===== src/rtl/controller_sequencer_if.sv =====
// Host-side handshake and step-count bundle of the tanh-unit controller sequencer.
// The master drives start/hold/abort; the slave (the sequencer) drives count and status.
interface controller_sequencer_if;
    logic        start;
    logic        hold;
    logic        abort;
    logic [12:0] count;
    logic        enable;
    logic        done;
    logic        start_err;
    logic [15:0] stall_cycles;

    modport master (
        output start,
        output hold,
        output abort,
        input  count,
        input  enable,
        input  done,
        input  start_err,
        input  stall_cycles
    );

    modport slave (
        input  start,
        input  hold,
        input  abort,
        output count,
        output enable,
        output done,
        output start_err,
        output stall_cycles
    );
endinterface


===== src/rtl/controller_sequencer.sv =====
// Step-count sequencer for one tanh-unit pass: start/done handshake, slot-boundary stall, abort.
// Optional hold-cycle counter enabled by defining SEQ_STALL_CNT_EN.
module controller_sequencer #(
    parameter logic [12:0] END_COUNT = 13'h100F
) (
    input  logic                   clk,
    input  logic                   rst_n,
    controller_sequencer_if.slave  seq_if
);

    localparam int unsigned CNT_W = 13;

    typedef enum logic [1:0] {StIdle, StRun, StHold, StDone} state_e;

    state_e           state_q;
    logic [CNT_W-1:0] count_q;
    logic             enable_q;
    logic             done_q;
    logic             start_err_q;
    // Start seen during the DONE cycle; launches RUN after the following IDLE cycle.
    logic             pending_q;

    logic slot_end;
    assign slot_end = (count_q[3:0] == 4'hF);

    always_ff @(posedge clk or negedge rst_n) begin
        if (!rst_n) begin
            state_q     <= StIdle;
            count_q     <= '0;
            enable_q    <= 1'b0;
            done_q      <= 1'b0;
            start_err_q <= 1'b0;
            pending_q   <= 1'b0;
        end else begin
            done_q      <= 1'b0;
            start_err_q <= 1'b0;
            unique case (state_q)
                StIdle: begin
                    // Abort is meaningless here, so start always wins.
                    if (seq_if.start || pending_q) begin
                        state_q   <= StRun;
                        count_q   <= '0;
                        enable_q  <= 1'b1;
                        pending_q <= 1'b0;
                    end
                end
                StRun: begin
                    if (seq_if.start) begin
                        start_err_q <= 1'b1;
                    end
                    if (seq_if.abort) begin
                        state_q  <= StIdle;
                        count_q  <= '0;
                        enable_q <= 1'b0;
                    end else if (count_q == END_COUNT) begin
                        state_q  <= StDone;
                        enable_q <= 1'b0;
                    end else if (slot_end && seq_if.hold) begin
                        // Phase F carries no strobe, so freezing here has no side effects.
                        state_q <= StHold;
                    end else begin
                        count_q <= count_q + 13'd1;
                    end
                end
                StHold: begin
                    if (seq_if.start) begin
                        start_err_q <= 1'b1;
                    end
                    if (seq_if.abort) begin
                        state_q  <= StIdle;
                        count_q  <= '0;
                        enable_q <= 1'b0;
                    end else if (!seq_if.hold) begin
                        state_q <= StRun;
                        count_q <= count_q + 13'd1;
                    end
                end
                StDone: begin
                    state_q <= StIdle;
                    done_q  <= 1'b1;
                    count_q <= '0;
                    if (seq_if.start) begin
                        pending_q <= 1'b1;
                    end
                end
                default: begin
                    state_q  <= StIdle;
                    count_q  <= '0;
                    enable_q <= 1'b0;
                end
            endcase
        end
    end

    assign seq_if.count     = count_q;
    assign seq_if.enable    = enable_q;
    assign seq_if.done      = done_q;
    assign seq_if.start_err = start_err_q;

`ifdef SEQ_STALL_CNT_EN
    logic [15:0] stall_q;
    logic        start_accept;

    assign start_accept = (state_q == StIdle) && (seq_if.start || pending_q);

    always_ff @(posedge clk or negedge rst_n) begin
        if (!rst_n) begin
            stall_q <= '0;
        end else if (start_accept) begin
            stall_q <= '0;
        end else if ((state_q == StHold) && (stall_q != 16'hFFFF)) begin
            stall_q <= stall_q + 16'd1;
        end
    end

    assign seq_if.stall_cycles = stall_q;
`else
    assign seq_if.stall_cycles = 16'h0;
`endif

endmodule


===== src/flat_wrapper.sv =====
// flat-port wrapper written by rule: the top's interface ports become plain ports
module controller_sequencer_flat 
#(
    parameter logic [12:0] END_COUNT = 13'h100F
)
  (clk, rst_n, seq_if_start, seq_if_hold, seq_if_abort, seq_if_count, seq_if_enable, seq_if_done, seq_if_start_err, seq_if_stall_cycles);
  controller_sequencer_if seq_if_i ();
  input  logic clk;
  input  logic rst_n;
  input wire logic [$bits(seq_if_i.start)-1:0] seq_if_start;
  input wire logic [$bits(seq_if_i.hold)-1:0] seq_if_hold;
  input wire logic [$bits(seq_if_i.abort)-1:0] seq_if_abort;
  output wire logic [$bits(seq_if_i.count)-1:0] seq_if_count;
  output wire logic [$bits(seq_if_i.enable)-1:0] seq_if_enable;
  output wire logic [$bits(seq_if_i.done)-1:0] seq_if_done;
  output wire logic [$bits(seq_if_i.start_err)-1:0] seq_if_start_err;
  output wire logic [$bits(seq_if_i.stall_cycles)-1:0] seq_if_stall_cycles;
  assign seq_if_i.start = seq_if_start;
  assign seq_if_i.hold = seq_if_hold;
  assign seq_if_i.abort = seq_if_abort;
  assign seq_if_count = seq_if_i.count;
  assign seq_if_enable = seq_if_i.enable;
  assign seq_if_done = seq_if_i.done;
  assign seq_if_start_err = seq_if_i.start_err;
  assign seq_if_stall_cycles = seq_if_i.stall_cycles;
  controller_sequencer #(.END_COUNT(END_COUNT)) u_core (.clk(clk), .rst_n(rst_n), .seq_if(seq_if_i));
endmodule

===== config.mk =====
export PLATFORM = ihp-sg13g2
export DESIGN_NAME = controller_sequencer_flat
export DESIGN_NICKNAME = d
export VERILOG_FILES = /design/src/rtl/controller_sequencer_if.sv /design/src/rtl/controller_sequencer.sv /design/src/flat_wrapper.sv
export SDC_FILE = /design/constraint.sdc
export NUM_CORES = 1
export LEC_CHECK = 0
export ABC_AREA = 1
export BUFFER_PORTS_ARGS = -buffer_cell sg13g2_buf_2
export CORE_UTILIZATION = 51
export DETAILED_ROUTE_END_ITERATION = 12
export PLACE_DENSITY = 0.79
export SLEW_MARGIN = 20
export SYNTH_ARGS = -nofsm -noshare
export SYNTH_HDL_FRONTEND = slang
export SYNTH_SLANG_ARGS = --single-unit

===== constraint.sdc =====
create_clock -name clk -period 1.3 [get_ports clk]
set_clock_uncertainty 0.05 [all_clocks]
set_input_delay 0.195 -clock clk [delete_from_list [all_inputs] [get_ports clk]]
set_output_delay 0.195 -clock clk [all_outputs]
set_load 0.02 [all_outputs]

=== Word level (Yosys, flattened, before mapping) ===
Index checks and enable logic that the tools add are counted.

* $add $sub $neg: 1
* Eq/ne operators: 13
* Mux-type cells: 25
* Reduce and logical (&&, ||, !) cells: 10

{| class="wikitable"
|+ Operators by type and width
! cell !! count
|-
| $mux W13 || 6
|-
| $pmux W13 S4 || 1
|-
| $add A13 B1 Y13 const B || 1
|-
| $eq A13 B13 Y1 const B || 1
|-
| $mux W2 || 6
|-
| $mux W1 || 9
|-
| $ne A3 B3 Y1 const B || 3
|-
| $pmux W2 S4 || 1
|-
| $reduce_and A4 Y1 || 2
|-
| $reduce_and A3 Y1 || 2
|-
| $eq A2 B2 Y1 const B || 2
|-
| $eq A4 B4 Y1 const B || 1
|-
| $ne A2 B2 Y1 const B || 2
|-
| $ne A4 B2 Y1 const B || 1
|-
| $ne A3 B2 Y1 const B || 1
|-
| $pmux W1 S3 || 1
|-
| $reduce_bool A3 Y1 || 1
|-
| $eq A2 B1 Y1 const B || 1
|-
| $logic_not A2 Y1 || 1
|-
| $ne A2 B1 Y1 const B || 1
|-
| $pmux W1 S2 || 1
|-
| $reduce_bool A2 Y1 || 1
|-
| $reduce_or A2 Y1 || 1
|-
| $logic_and A1 B1 Y1 || 1
|-
| $logic_or A1 B1 Y1 || 1
|}

* Flip-flop bits (word level): 19
* Bits of input ports: 5
* Word-level logic and storage cells: 55

=== Longest topological paths before layout ===
Gate-level depths: netlist of run 1.

* Word-level depth: 6
* Mapped depth: 12
* Mapped depth without buffers: 11

=== Worst setup path after synthesis of run 1 ===
Ideal clock, no wire load.

* Path type: register to register
* Start: reg u_core.count_q[0] (netlist: u_core.seq_if.count[0])
* End: reg u_core.count_q[2] (netlist: u_core.seq_if.count[2])
* Setup time: 0.122 ns
* Arrival time: 1.023 ns
* Required time: 1.128 ns
* Path slack: 0.105 ns
* Stages on the path, launching flop included: 10
* Period minus slack after synthesis: 1.195 ns
* Cells stage by stage: dfrbpq_1 -> nand2_2 -> nor2_2 -> nand4_1 -> nor2_2 -> nor2b_2 -> buf_8 -> buf_4 -> nand3_1 -> o21ai_1

* Word-level cells in the longest chain between the ends: 5
* Elaborated cells between the ends (all ways): 13
* Those cells by class: 1 x add/sub; 4 x eq/ne; 6 x mux; 2 x reduce/logical

{| class="wikitable"
|+ RTL lines
! what !! RTL line !! text
|-
| from (decl) || controller_sequencer.sv:16 || <nowiki>logic [CNT_W-1:0] count_q;</nowiki>
|-
| from (signal assigned) || controller_sequencer.sv:62 || <nowiki>count_q <= count_q + 13'd1;</nowiki>
|-
| from (signal assigned) || controller_sequencer.sv:75 || <nowiki>count_q <= count_q + 13'd1;</nowiki>
|-
| $add A13 B1 Y13 || controller_sequencer.sv:62, controller_sequencer.sv:75 ||
|-
| $mux W13 || controller_sequencer.sv:58 || <nowiki>end else if (slot_end && seq_if.hold) begin</nowiki>
|-
| $mux W13 || controller_sequencer.sv:55 || <nowiki>end else if (count_q == END_COUNT) begin</nowiki>
|-
| $mux W13 || controller_sequencer.sv:51 || <nowiki>if (seq_if.abort) begin</nowiki>
|-
| $pmux W13 S4 || controller_sequencer.sv:37 || <nowiki>unique case (state_q)</nowiki>
|}

Parallel ways exist; a longest one is shown, timed or not. The select of a mux whose other input is x is not followed.
A chain may end at the register's enable or synchronous reset.

=== Final worst setup path of run 1 ===
* Start: reg u_core.count_q[10] (netlist: u_core.seq_if.count[10])
* End: reg u_core.count_q[3] (netlist: u_core.seq_if.count[3])

* Word-level cells in the longest chain between the ends: 3

{| class="wikitable"
|+ RTL lines
! what !! RTL line
|-
| $eq A13 B13 Y1 || controller_sequencer.sv:55
|-
| $ne A3 B3 Y1 (no source line) || n/a
|-
| $reduce_and A4 Y1 (no source line) || n/a
|}

No other way between the ends.

==> results.txt, run 1 <==
- Tap cells: 0
- TritonCTS built the clock tree.
* Synthesis-stage register bit count: 19
- For this run, the share of the core covered by cells in the final layout is 0.6309.
- Summing all multi-input logic gate instances after layout gives 776.6 um2.
- HP Start: seq_if_start
- Headroom to the max-slew limit came out at 0.9067.
* Library cell with the largest summed area after synthesis: sg13g2_dfrbpq_1
- The finished layout holds 183 standard cells, fillers aside.
- The internal portion of the total power is 1.239 mW.
* Global-route wire length before repair: 6019 um
- The detailed router finished its first iteration with 88 violations.
* Share of the synthesized area in compound gates (AO/OA/AOI/OAI): 0.1109
- GRT busiest layer: Metal2
- Of the total synthesized cell area, the portion taken by XOR and XNOR cells is 0.007394.
- The min-delay analysis places its worst path in the category in -> reg.
- Number of setup violations in the final report: 0
- The total area inside the core boundary comes to 0.003716 mm2.
- Hold WS: 0.1431 ns
- In the routed layout, each cell is associated on average with a via count of 5.415.
- Setup_tns: 0 ns
- Clock-pin slew was measured on the worst setup and hold paths at 0.07 ns.
- The startpoint identified for the worst register-to-register timing path is u_core.seq_if.count[10].
- Final weighted congestion in routability-driven placement: 0.4737
* Detailed placer's ending HPWL: 3013 um
- The mapped netlist covers 0.001963 mm2.
- Subtracting the final worst setup slack from the clock period gives 1.207 ns.
- For this run, global-route usage on Metal4 was measured as 0.001605.
- In this run the deepest clock path goes through 2 buffers.
* Number of hold violations in the final report: 0
- Horizontal die dimension: 97.05 um
* Post-Layout Inst Area: 0.002344 mm2
- CP Class: reg -> reg
- After synthesis, the share of cell area in mux cells is 0.
- Final net count: 189
- Number of port buffers: 20
- Number of antenna-violating nets in the routed design: 0
* Max cap viols: 0
* Commonest cells in the netlist: 19 x sg13g2_dfrbpq_1, 18 x sg13g2_inv_1, 16 x sg13g2_a21oi_1, 16 x sg13g2_buf_1, 15 x sg13g2_nor2_1
- Fill cells in the final layout number 196.
* CTS Sinks: 19
* RSZ-0062 raised after global routing: true
- Critical path required time: 1.32 ns
* Clock latency on the worst-skew pair: 0.20 ns
- Ys flop type: sg13g2_dfrbpq_1
- Number of optimization iterations in the first detailed-route pass: 4
* Total inserted antenna cells: 0
- Global router's overall resource usage: 0.06041
- Share of the clock period used by the worst path: 0.9287
- The via count of the first global-routing pass was 950.
* Global-route Metal2 utilization: 0.1739
- In the final layout, the share of cells above drive strength 1 is 0.2295.
- Yosys warns: 1
- A synthesized cell averages 13.73 um2.
* Number of antenna violations at the first check in global routing: 0
- Power per cell area: 736.8 mW/mm2
- In this run, distinct cell masters in the synthesized netlist total 23.
- Summed over all layers, the global routing overflow is 0.
- Die area: 0.009418 mm2
- For this run, the register share of the synthesized area comes to 0.4741.
- Setup slack on the critical path of the routed design comes to 0.09270 ns.
* Net switching power figure: 0.4875 mW
* Launching element of the worst setup path: u_core.seq_if.count[10]
- Registers take 936.2 um2.
* Total cell area at the placement stage: 0.002188 mm2
* Mean routed wirelength per cell: 21.26 um
- For this block, the routed nets add up to 3890 um of wire.
- Fraction of post-synthesis cell area in the top cell type by area: 0.4741
- Max-fanout violation count: 0
- Metal3 Track Usage GR: 0.07964
- Capturing element type of the critical path: flip-flop
- For this configuration, the core starts out at a cell density of 0.5283.
- Max Slew Vio Count: 0
- The share of total power dissipated in the clock network is 0.122.
- Along the worst path, the maximum fanout reaches 7.
- Standby leakage power: 97.03 nW
- Total power of the final layout: 1.727 mW
- The worst setup path is launched from a flip-flop.
* DRC: 0
- Worst Tran Pin Value: 0.2340 ns
- Ranked by total cell area, the synthesized netlist is headed by sg13g2_dfrbpq_1 47%, sg13g2_a21oi_1 7.4%, sg13g2_nand3_1 6.0%.
* Simple-gate share of the synthesized area: 0.2699
- CTS Root Buffer Type: sg13g2_buf_2
- Part of the power in registers: 0.558
* Sw Ratio: 0.2823
- Placed Instances: 172
- Height of the die: 97.05 um
- # H-tree levels: 2
- Fraction of power consumed by combinational cells: 0.320
- The worst-case IR drop observed on VDD is 5.172 mV.
- By area, the combinational part of the netlist is dominated by simple AND/OR/NAND/NOR gates.
* Standard-cell row count: 16
- Total CTS buffers: 5
- DP Worst Slack: 0.05341 ns
- Number of vias in the routed layout: 991
- Based on the critical path, the design can be clocked at up to 0.8283 GHz.
* Area overhead of the layout relative to synthesis: 19.41%
- sg13g2_dfrbpq_1 is the most common cell in the netlist.
- The run finished with clean final reports.
- Largest net degree at the start of global routing: 9
* Synthesized instance count: 143
- Worst path arrival time: 1.22 ns
- I/O pin total: 37
[cells by family after synthesis]
logic type | Yosys count
buffers and inverters | 37
and+or+nand+nor | 61
AOI/OAI and AO/OA | 24
xor gates and xnor gates | 1
other | 1
DFF | 19
[final cells by class]
class,count,area share
Tie cell,16,0.04954
Clock inverter,1,0.002322
Sequential cell,19,0.3994
Timing Repair Buffer,37,0.1517
Clock buffer,5,0.01935
Inverter,19,0.04644
Multi-Input combinational cell,86,0.3313
[path summary, 6_finish.rpt]
kind / endpoint / slack (ns) / cells past startpoint
setup reg to reg: u_core.seq_if.count[3] / 0.09 / 8
setup / recovery: u_core.seq_if.count[3] / 0.09 / 8
hold reg to reg: u_core.seq_if.enable / 0.26 / 2
hold / removal: u_core.seq_if.start_err / 0.14 / 3
min in group asynchronous: u_core.seq_if.count[4] / 0.17 / 1
max in group asynchronous: u_core.seq_if.count[5] / 0.71 / 2
[sequential cells by signal (all words and copies together) (netlist names)]
name and count:
u_core.seq_if.start_err 1, u_core.seq_if.done 1, u_core.pending_q 1, u_core.state_q 2, u_core.seq_if.enable 1, u_core.seq_if.count 13
[timing repair]
item	4_1_cts	5_1_grt
gates resized for setup	0	10
hold buffers	0	0
endpoints found under the setup margin	0	12
setup buffers	0	5
[critical path, stage by stage (launching register included)]
cell             delay [ns]
sg13g2_dfrbpq_1        0.24
sg13g2_nor3_1          0.16
sg13g2_nand4_1         0.18
sg13g2_nor2_2          0.11
sg13g2_nor2b_2         0.06
sg13g2_buf_8           0.08
sg13g2_inv_4           0.04
sg13g2_nor2b_1         0.05
sg13g2_nor3_1          0.09
[layer usage]
metal / wire length (um) / vias to the layer above
Metal2: 2297 / 440
Metal1: - / 526
Metal4: 148 / 0
Metal3: 1444 / 25
Metal5: 0 / -
[power groups by stage]
| stage | sequential [mW] | combinational [mW] | clock (mW) |
|---|---|---|---|
| after global placement | 0.970 | 0.456 | 0 |
| after CTS | 0.959 | 0.471 | 0.214 |
| after detailed placement | 0.973 | 0.467 | 0 |
| after floorplan | 1.01 | 0.316 | 0 |
| final | 0.964 | 0.553 | 0.210 |
| after global routing | 0.968 | 0.615 | 0.240 |
[cells in the final DEF, fill, tap and decap left out]
cell             Yosys  layout
sg13g2_nor2b_1       2       2
sg13g2_dfrbpq_1     19      16
sg13g2_nand2_2       2       3
sg13g2_inv_4         1       1
sg13g2_nand2_1      14      13
sg13g2_tielo         1      16
sg13g2_nand3b_1      1       1
sg13g2_buf_1        16      13
sg13g2_nor2_2        3       3
sg13g2_buf_2         0      26
sg13g2_nor3_2        1       1
sg13g2_buf_8         1       3
sg13g2_nand2b_1      1       1
sg13g2_nor4_2        0       1
sg13g2_nand3_1      13      13
sg13g2_nand4_1       2       2
sg13g2_dfrbpq_2      0       3
sg13g2_nor3_1        5       5
sg13g2_nor2_1       15      15
sg13g2_a21oi_1      16      16
sg13g2_o21ai_1       8       8
sg13g2_inv_1        18      19
sg13g2_xnor2_1       1       1
sg13g2_nor2b_2       1       1
Power figures use the tool's default switching activity.
==> run 2, diff against run 1 <==
--- a/config.mk
+++ b/config.mk
@@ -7,6 +7,8 @@
 export LEC_CHECK = 0
 export ABC_AREA = 1
 export BUFFER_PORTS_ARGS = -buffer_cell sg13g2_buf_2
+export CAP_MARGIN = 20
+export CORE_MARGIN = 25
 export CORE_UTILIZATION = 51
 export DETAILED_ROUTE_END_ITERATION = 12
 export PLACE_DENSITY = 0.79
==> run 2 against run 1 <==
  * Global-route usage is 1.6 points lower
  * Sequential cell count stayed put
  * First-iteration DRC count is 40% higher
  * Clock power is 4% lower
  * Combinational power is 9.2% lower
  * Cell count is 2.2% higher
  * Highest routed layer unchanged
==> results.txt, run 2 (synthesized netlist as in run 1, its figures left out) <==
- Power spread over the standard cell area amounts to 716.6 mW/mm2.
- Setup violations remaining at the end of the flow were counted as 0.
* Path depth of the worst reg2reg path: 9
* WHS Endpoint: u_core.seq_if.start_err
- Post-Layout Inst Area: 0.002332 mm2
- Final weighted congestion in routability-driven placement: 0.4913
- Run status: finished clean
* Fraction of power consumed by combinational cells: 0.301
* Standby leakage power: 96.96 nW
- Path type of the worst min-delay path: in -> reg
- The final layout contains 193 nets.
* Standard-cell row count: 16
- The core region is 0.003716 mm2.
* Net switching power figure: 0.4753 mW
- In this run the clock root is driven by a sg13g2_buf_2.
- The number of max-fanout violations in the final report was 0.
* Most frequent standard cell in the layout excluding fill and tap cells: sg13g2_buf_2
* Max FFs per register: 13
- Detailed placement ended at an HPWL of 3222 um.
- Setup slack of the worst register-to-register path: 0.05 ns
* Global-route wire length before repair: 5940 um
- The share of total power dissipated in sequential elements is 0.578.
* Total overflow reported by the global router: 0
* Max cap viols: 0
- Of the total power, the clock network draws 0.121.
- In this run the vertical extent of the chip is 112.0 um.
* Tap cells: 0
* Number of port buffers: 20
- Clock latency on the worst-skew pair: 0.20 ns
* Hold WS: 0.1288 ns
- The die covers 0.01255 mm2.
* Cell-internal power: 1.195 mW
* DP Worst Slack: 0.03476 ns
* Metal3 layer wire length in the routed design: 1520 um
* CP Class: reg -> reg
* TritonCTS clock tree: built
- Total inserted antenna cells: 0
- Total wire length: 3973 um
- Crit path launch type: flip-flop
- The worst hold path begins at seq_if_start.
- Cell count of the worst hold path: 3
* Total cell area at the placement stage: 0.002195 mm2
* Largest vdd supply drop: 11.53 mV
- Average vias per placed instance: 5.449
- In this run the remaining antenna-violating nets after routing total 0.
* Post-layout worst setup margin: 0.04999 ns
- Upper clock frequency limit: 0.8000 GHz
* Number of antenna violations at the first check in global routing: 0
- The worst pin sits at a relative slew slack of 0.9099.
- Area overhead of the layout relative to synthesis: 18.76%
- The die is 112.0 um wide.
- In the finished design, the share of the clock period the worst path needs comes to 0.9615.
- Number of buffers on the longest clock path: 2
- Pin placement for this block handled 37 I/O pins.
- The worst register-to-register path begins at u_core.seq_if.count[0].
* Top library cells by usage in the layout, fill and taps aside: 25 x sg13g2_buf_2, 20 x sg13g2_buf_1, 19 x sg13g2_inv_1, 16 x sg13g2_a21oi_1, 16 x sg13g2_tielo
- Number of vias in the routed layout: 1019
- Number of global-route vias before repair: 920
* Capturing element type of the critical path: flip-flop
- In the global route stage, overall resource usage came out at 0.04460.
- Of the cells placed in the final design, the portion with a size suffix greater than 1 is 0.2139.
- After clock tree synthesis, the clock-pin slew on the worst setup and hold paths is 0.06 ns.
* Number of hold violations in the final report: 0
* Sw Ratio: 0.2844
- In the final timing run, aggregate negative setup slack is 0 ns.
- Worst Tran Pin Value: 0.2259 ns
- After detailed placement, the design holds a cell count of 173.
- Number of violations reported at the end of detailed-routing iteration 0: 123
- In the final routing, the length of wire on Metal2 measures 2257 um.
- Worst Path Max Fanout: 6
- Entering global routing, the biggest net connects 9 pins.
* DRC: 0
- The routed design uses 194 um of Metal4 wire.
* Launching element of the worst setup path: u_core.seq_if.count[0]
- Mean routed wirelength per cell: 21.25 um
* Destination of the worst register-to-register timing path: u_core.seq_if.count[1]
- Critical path required time: 1.35 ns
- CTS built an H-tree with a depth of 2.
- Starting utilization of the core area: 0.5283
* CTS Sinks: 19
- Count of hold-fix buffers inserted at cts: 0
- For this run, the number of standard cells in the final layout without fillers is 187.
- Worst path arrival time: 1.30 ns
- TritonCTS created 5 clock buffers.
- The count of pins over their slew limit is 0.
- For this run, the detailed router's first-pass iteration total came to 4.
- Min Clock Period, post-route: 1.250 ns
-- run 2: worst max path at each step --
stage / end
5_1_grt: u_core.seq_if.count[1]
3_5_place_dp: u_core.seq_if.count[10]
4_1_cts: u_core.seq_if.count[11]
3_3_place_gp: u_core.seq_if.count[9]
6_report: u_core.seq_if.count[1]
2_1_floorplan: u_core.seq_if.count[2]
-- run 2: per-stage QoR --
| stage | power [mW] | utilization |
|---|---|---|
| floorplan | 1.322 | - |
| global placement | 1.429 | 0.5908 |
| detailed placement | 1.442 | 0.5908 |
| CTS | 1.636 | 0.6045 |
| global route | 1.768 | 0.6274 |
| finish | 1.671 | 0.6274 |
-- run 2: cell type report --
type                            count  area (um2)
Fill cell                         192        1384
Sequential cell                    19       938.0
Multi-Input combinational cell     86       776.6
Timing Repair Buffer               41       341.1
Tie cell                           16       116.1
Inverter                           19       108.9
Clock buffer                        5       45.36
Clock inverter                      1       5.443
-- run 2: power groups by stage --
stage	Sequential, mW	Combinational (mW)	Clock, mW
after global placement	0.970	0.459	0
final	0.966	0.502	0.202
after detailed placement	0.975	0.467	0
after CTS	0.961	0.469	0.205
after global routing	0.973	0.564	0.231
after floorplan	1.01	0.316	0
-- run 2: repair_timing --
item	in CTS	in global routing
endpoints found under the setup margin	0	11
gates resized for setup	0	7
setup buffers	0	8
-- run 2: layer usage --
layer   GRT usage  part of all wire
Metal5          0                 0
Metal3    0.06321              0.38
Metal2     0.1225              0.57
Metal4          0             0.049
-- run 2: critical path, stage by stage (launching register included) --
cell and delay [ns]:
sg13g2_dfrbpq_1 0.21, sg13g2_nand2_2 0.08, sg13g2_nor2_2 0.12, sg13g2_nand4_1 0.19, sg13g2_nor2_2 0.12, sg13g2_nor2b_2 0.08, sg13g2_buf_1 0.09, sg13g2_buf_1 0.09
sg13g2_a21oi_1 0.07, sg13g2_nor2_1 0.04
==> run 3, diff against run 2 <==
--- a/config.mk
+++ b/config.mk
@@ -8,10 +8,12 @@
 export ABC_AREA = 1
 export BUFFER_PORTS_ARGS = -buffer_cell sg13g2_buf_2
 export CAP_MARGIN = 20
-export CORE_MARGIN = 25
-export CORE_UTILIZATION = 51
+export CORE_AREA = 18 18 81 84
+export CTS_BUF_LIST = sg13g2_buf_8
 export DETAILED_ROUTE_END_ITERATION = 12
-export PLACE_DENSITY = 0.79
+export DIE_AREA = 0 0 99 102
+export PLACE_DENSITY = 0.78
+export SKIP_LAST_GASP = 1
 export SLEW_MARGIN = 20
 export SYNTH_ARGS = -nofsm -noshare
 export SYNTH_HDL_FRONTEND = slang
==> run 3 against run 2 <==
  * Power increased by 18%
  * Global-route usage increased by 1.0 points
  * Non-clock buffer count increased by 4
  * Register-to-register slack improved by 0.02 ns
  * Wire length decreased by 2.2%
  * Cell area increased by 6.5%
  * Sequential power increased by 0.4%
  * Die area decreased by 20%
  * Combinational power increased by 14%
  * Clock-buffer cell count unchanged
  * Largest power group unchanged
  * Via count increased by 0.39%
==> results.txt, run 3 (synthesized netlist as in run 1, its figures left out) <==
- Final hold analysis gives a worst-case slack of 0.1804 ns.
* WHS Endpoint: u_core.pending_q
- Before CTS, the worst setup slack after placement is 0.02171 ns.
- Largest vdd supply drop: 10.59 mV
* Number of hold violations in the final report: 0
- In this run the register-to-register setup slack is 0.07 ns.
* Run status: finished clean
- DRC: 0
* TritonCTS clock tree: built
- Min Clock Period, post-route: 1.231 ns
- Worst path arrival time: 1.18 ns
- Tap cells: 0
- Standby leakage power: 109.0 nW
- Average vias per placed instance: 5.356
- Number of antenna violations at the first check in global routing: 0
- Path type of the worst min-delay path: in -> reg
* Fraction of final layout cells sized beyond drive strength 1: 0.2304
- Path depth of the worst reg2reg path: 9
- Core occupancy in the finished layout: 0.6195
- Most frequent standard cell in the layout excluding fill and tap cells: sg13g2_buf_2
- Height of the die: 102 um
* CTS Sinks: 19
* Cell count of the worst hold path: 3
- Power spread over the standard cell area amounts to 796.6 mW/mm2.
* Number of setup violations in the final report: 0
* Metal3 layer wire length in the routed design: 1574 um
- Detailed routing placed a total of 100 um of wire on Metal4.
- After detailed routing, the average wire length per cell comes to 20.34 um.
* Detailed placer's ending HPWL: 2965 um
* Relative slew margins: 0.9260
* Total wire length: 3884 um
* Post-layout worst setup margin: 0.06887 ns
- Buffers inserted during clock tree synthesis total 5.
* RSZ-0062 raised after global routing: true
- Largest net degree at the start of global routing: 8
- The worst setup path is launched from a flip-flop.
* Final weighted congestion in routability-driven placement: 0.5408
- Of the available clock period, the critical path in the final layout requires 0.9470.
* Launch point of the worst reg-to-reg path: u_core.seq_if.count[1]
* HP Start: seq_if_start
- The routed layout has 1023 vias.
- At the pin with the least slew margin, the transition time is 0.1854 ns.
- The H-tree was split into 2 levels.
- For this block, the initial DRC count from the detailed router was 113.
- Number of antenna-violating nets in the routed design: 0
- At the end of the flow, the number of nets in the layout was 197.
- Number of port buffers: 20
- For the final routed database, the setup TNS stands at 0 ns.
- The register with the most flip-flops in the layout has 13 of them.
- CTS Root Buffer Type: sg13g2_buf_8
* Max-fanout violation count: 0
* Clock latency on the worst-skew pair: 0.14 ns
- CP Class: reg -> reg
- The via count of the first global-routing pass was 1003.
- I/O pin total: 37
- The count of pins over their slew limit was 0.
* Total inserted antenna cells: 0
- Critical path required time: 1.25 ns
* Horizontal die dimension: 99 um
* Clock transition at the register clock pins on the worst setup and hold paths after CTS: 0.02 ns
- The core region is 0.004010 mm2.
* Number of optimization iterations in the first detailed-route pass: 4
- Starting utilization of the core area: 0.4896
- Worst Path Max Fanout: 7
- In this run the worst setup path begins at u_core.seq_if.count[1].
* Global router's overall resource usage: 0.05496
- Max cap viols: 0
- Die area: 0.01010 mm2
- The first global-routing pass estimated 6004 um of wire.
- Total power for the finished layout comes to 1.979 mW.
* Total overflow reported by the global router: 0
- STA classifies the critical path endpoint as a flip-flop.
- Routed length on Metal2: 2209 um
* Destination of the worst register-to-register timing path: u_core.seq_if.count[6]
- Number of buffers on the longest clock path: 2
* Upper clock frequency limit: 0.8123 GHz
- Standard-cell row count: 17
* Area overhead of the layout relative to synthesis: 26.52%
- Top library cells by usage in the layout, fill and taps aside: 22 x sg13g2_buf_2, 20 x sg13g2_buf_1, 19 x sg13g2_inv_1
-- run 3: changes by cell type in the layout (fill, tap and decap cells not counted) --
| cell | previous run | this run |
|---|---|---|
| sg13g2_nor3_1 | 5 | 4 |
| sg13g2_dfrbpq_2 | 4 | 3 |
| sg13g2_dfrbpq_1 | 15 | 16 |
| sg13g2_buf_2 | 25 | 22 |
| sg13g2_buf_4 | 1 | 0 |
| sg13g2_buf_8 | 0 | 8 |
| sg13g2_nor3_2 | 1 | 2 |
-- run 3: per-stage QoR --
| step | cell area, um2 | instances |
|---|---|---|
| 2_1_floorplan | 2072 | 158 |
| 3_3_place_gp | 2194 | 173 |
| 3_5_place_dp | 2194 | 173 |
| 4_1_cts | 2317 | 179 |
| 5_1_grt | 2484 | 191 |
| 6_report | 2484 | 191 |
-- run 3: per-layer routing --
layer | global-route usage | vias up | share of wire
Metal5 | 0 | - | 0
Metal4 | 0.003291 | 0 | 0.026
Metal1 | - | 546 | -
Metal2 | 0.1434 | 457 | 0.57
Metal3 | 0.07990 | 20 | 0.41
-- run 3: timing repair --
item | in CTS | in global routing
setup endpoints to repair | 0 | 13
hold buffers | 0 | 0
setup buffers | 0 | 12
gates resized for setup | 0 | 11
-- run 3: how the worst max path moves through the flow --
stage	cells past startpoint	slack (ns)	endpoint
after global routing	9	-0.06	u_core.seq_if.count[6]
after detailed placement	11	0.02	u_core.seq_if.count[3]
final	9	0.07	u_core.seq_if.count[6]
after CTS	9	0.02	u_core.seq_if.count[3]
after floorplan	9	0.10	u_core.seq_if.count[2]
after global placement	11	0.06	u_core.seq_if.count[3]
-- run 3: final cells by class --
type	instances	area, um2
Inverter	19	108.9
Clock inverter	1	5.443
Sequential cell	19	936.2
Timing Repair Buffer	45	415.5
Fill cell	212	1526
Multi-Input combinational cell	86	783.8
Clock buffer	5	117.9
Tie cell	16	116.1
-- run 3: worst max-delay path, cell delays in order, from the launching register on --
cell,delay (ns)
sg13g2_dfrbpq_2,0.19
sg13g2_nand2_2,0.07
sg13g2_nor2_2,0.12
sg13g2_nand4_1,0.19
sg13g2_nor2_2,0.10
sg13g2_nor2b_2,0.05
sg13g2_buf_8,0.09
sg13g2_inv_4,0.04
sg13g2_nor2_1,0.06
sg13g2_nor3_1,0.12
-- run 3: power by group --
part	internal [mW]	switching, mW
clock	0.285	0.151
sequential	0.934	0.0363
combinational	0.242	0.330
total	1.46	0.518
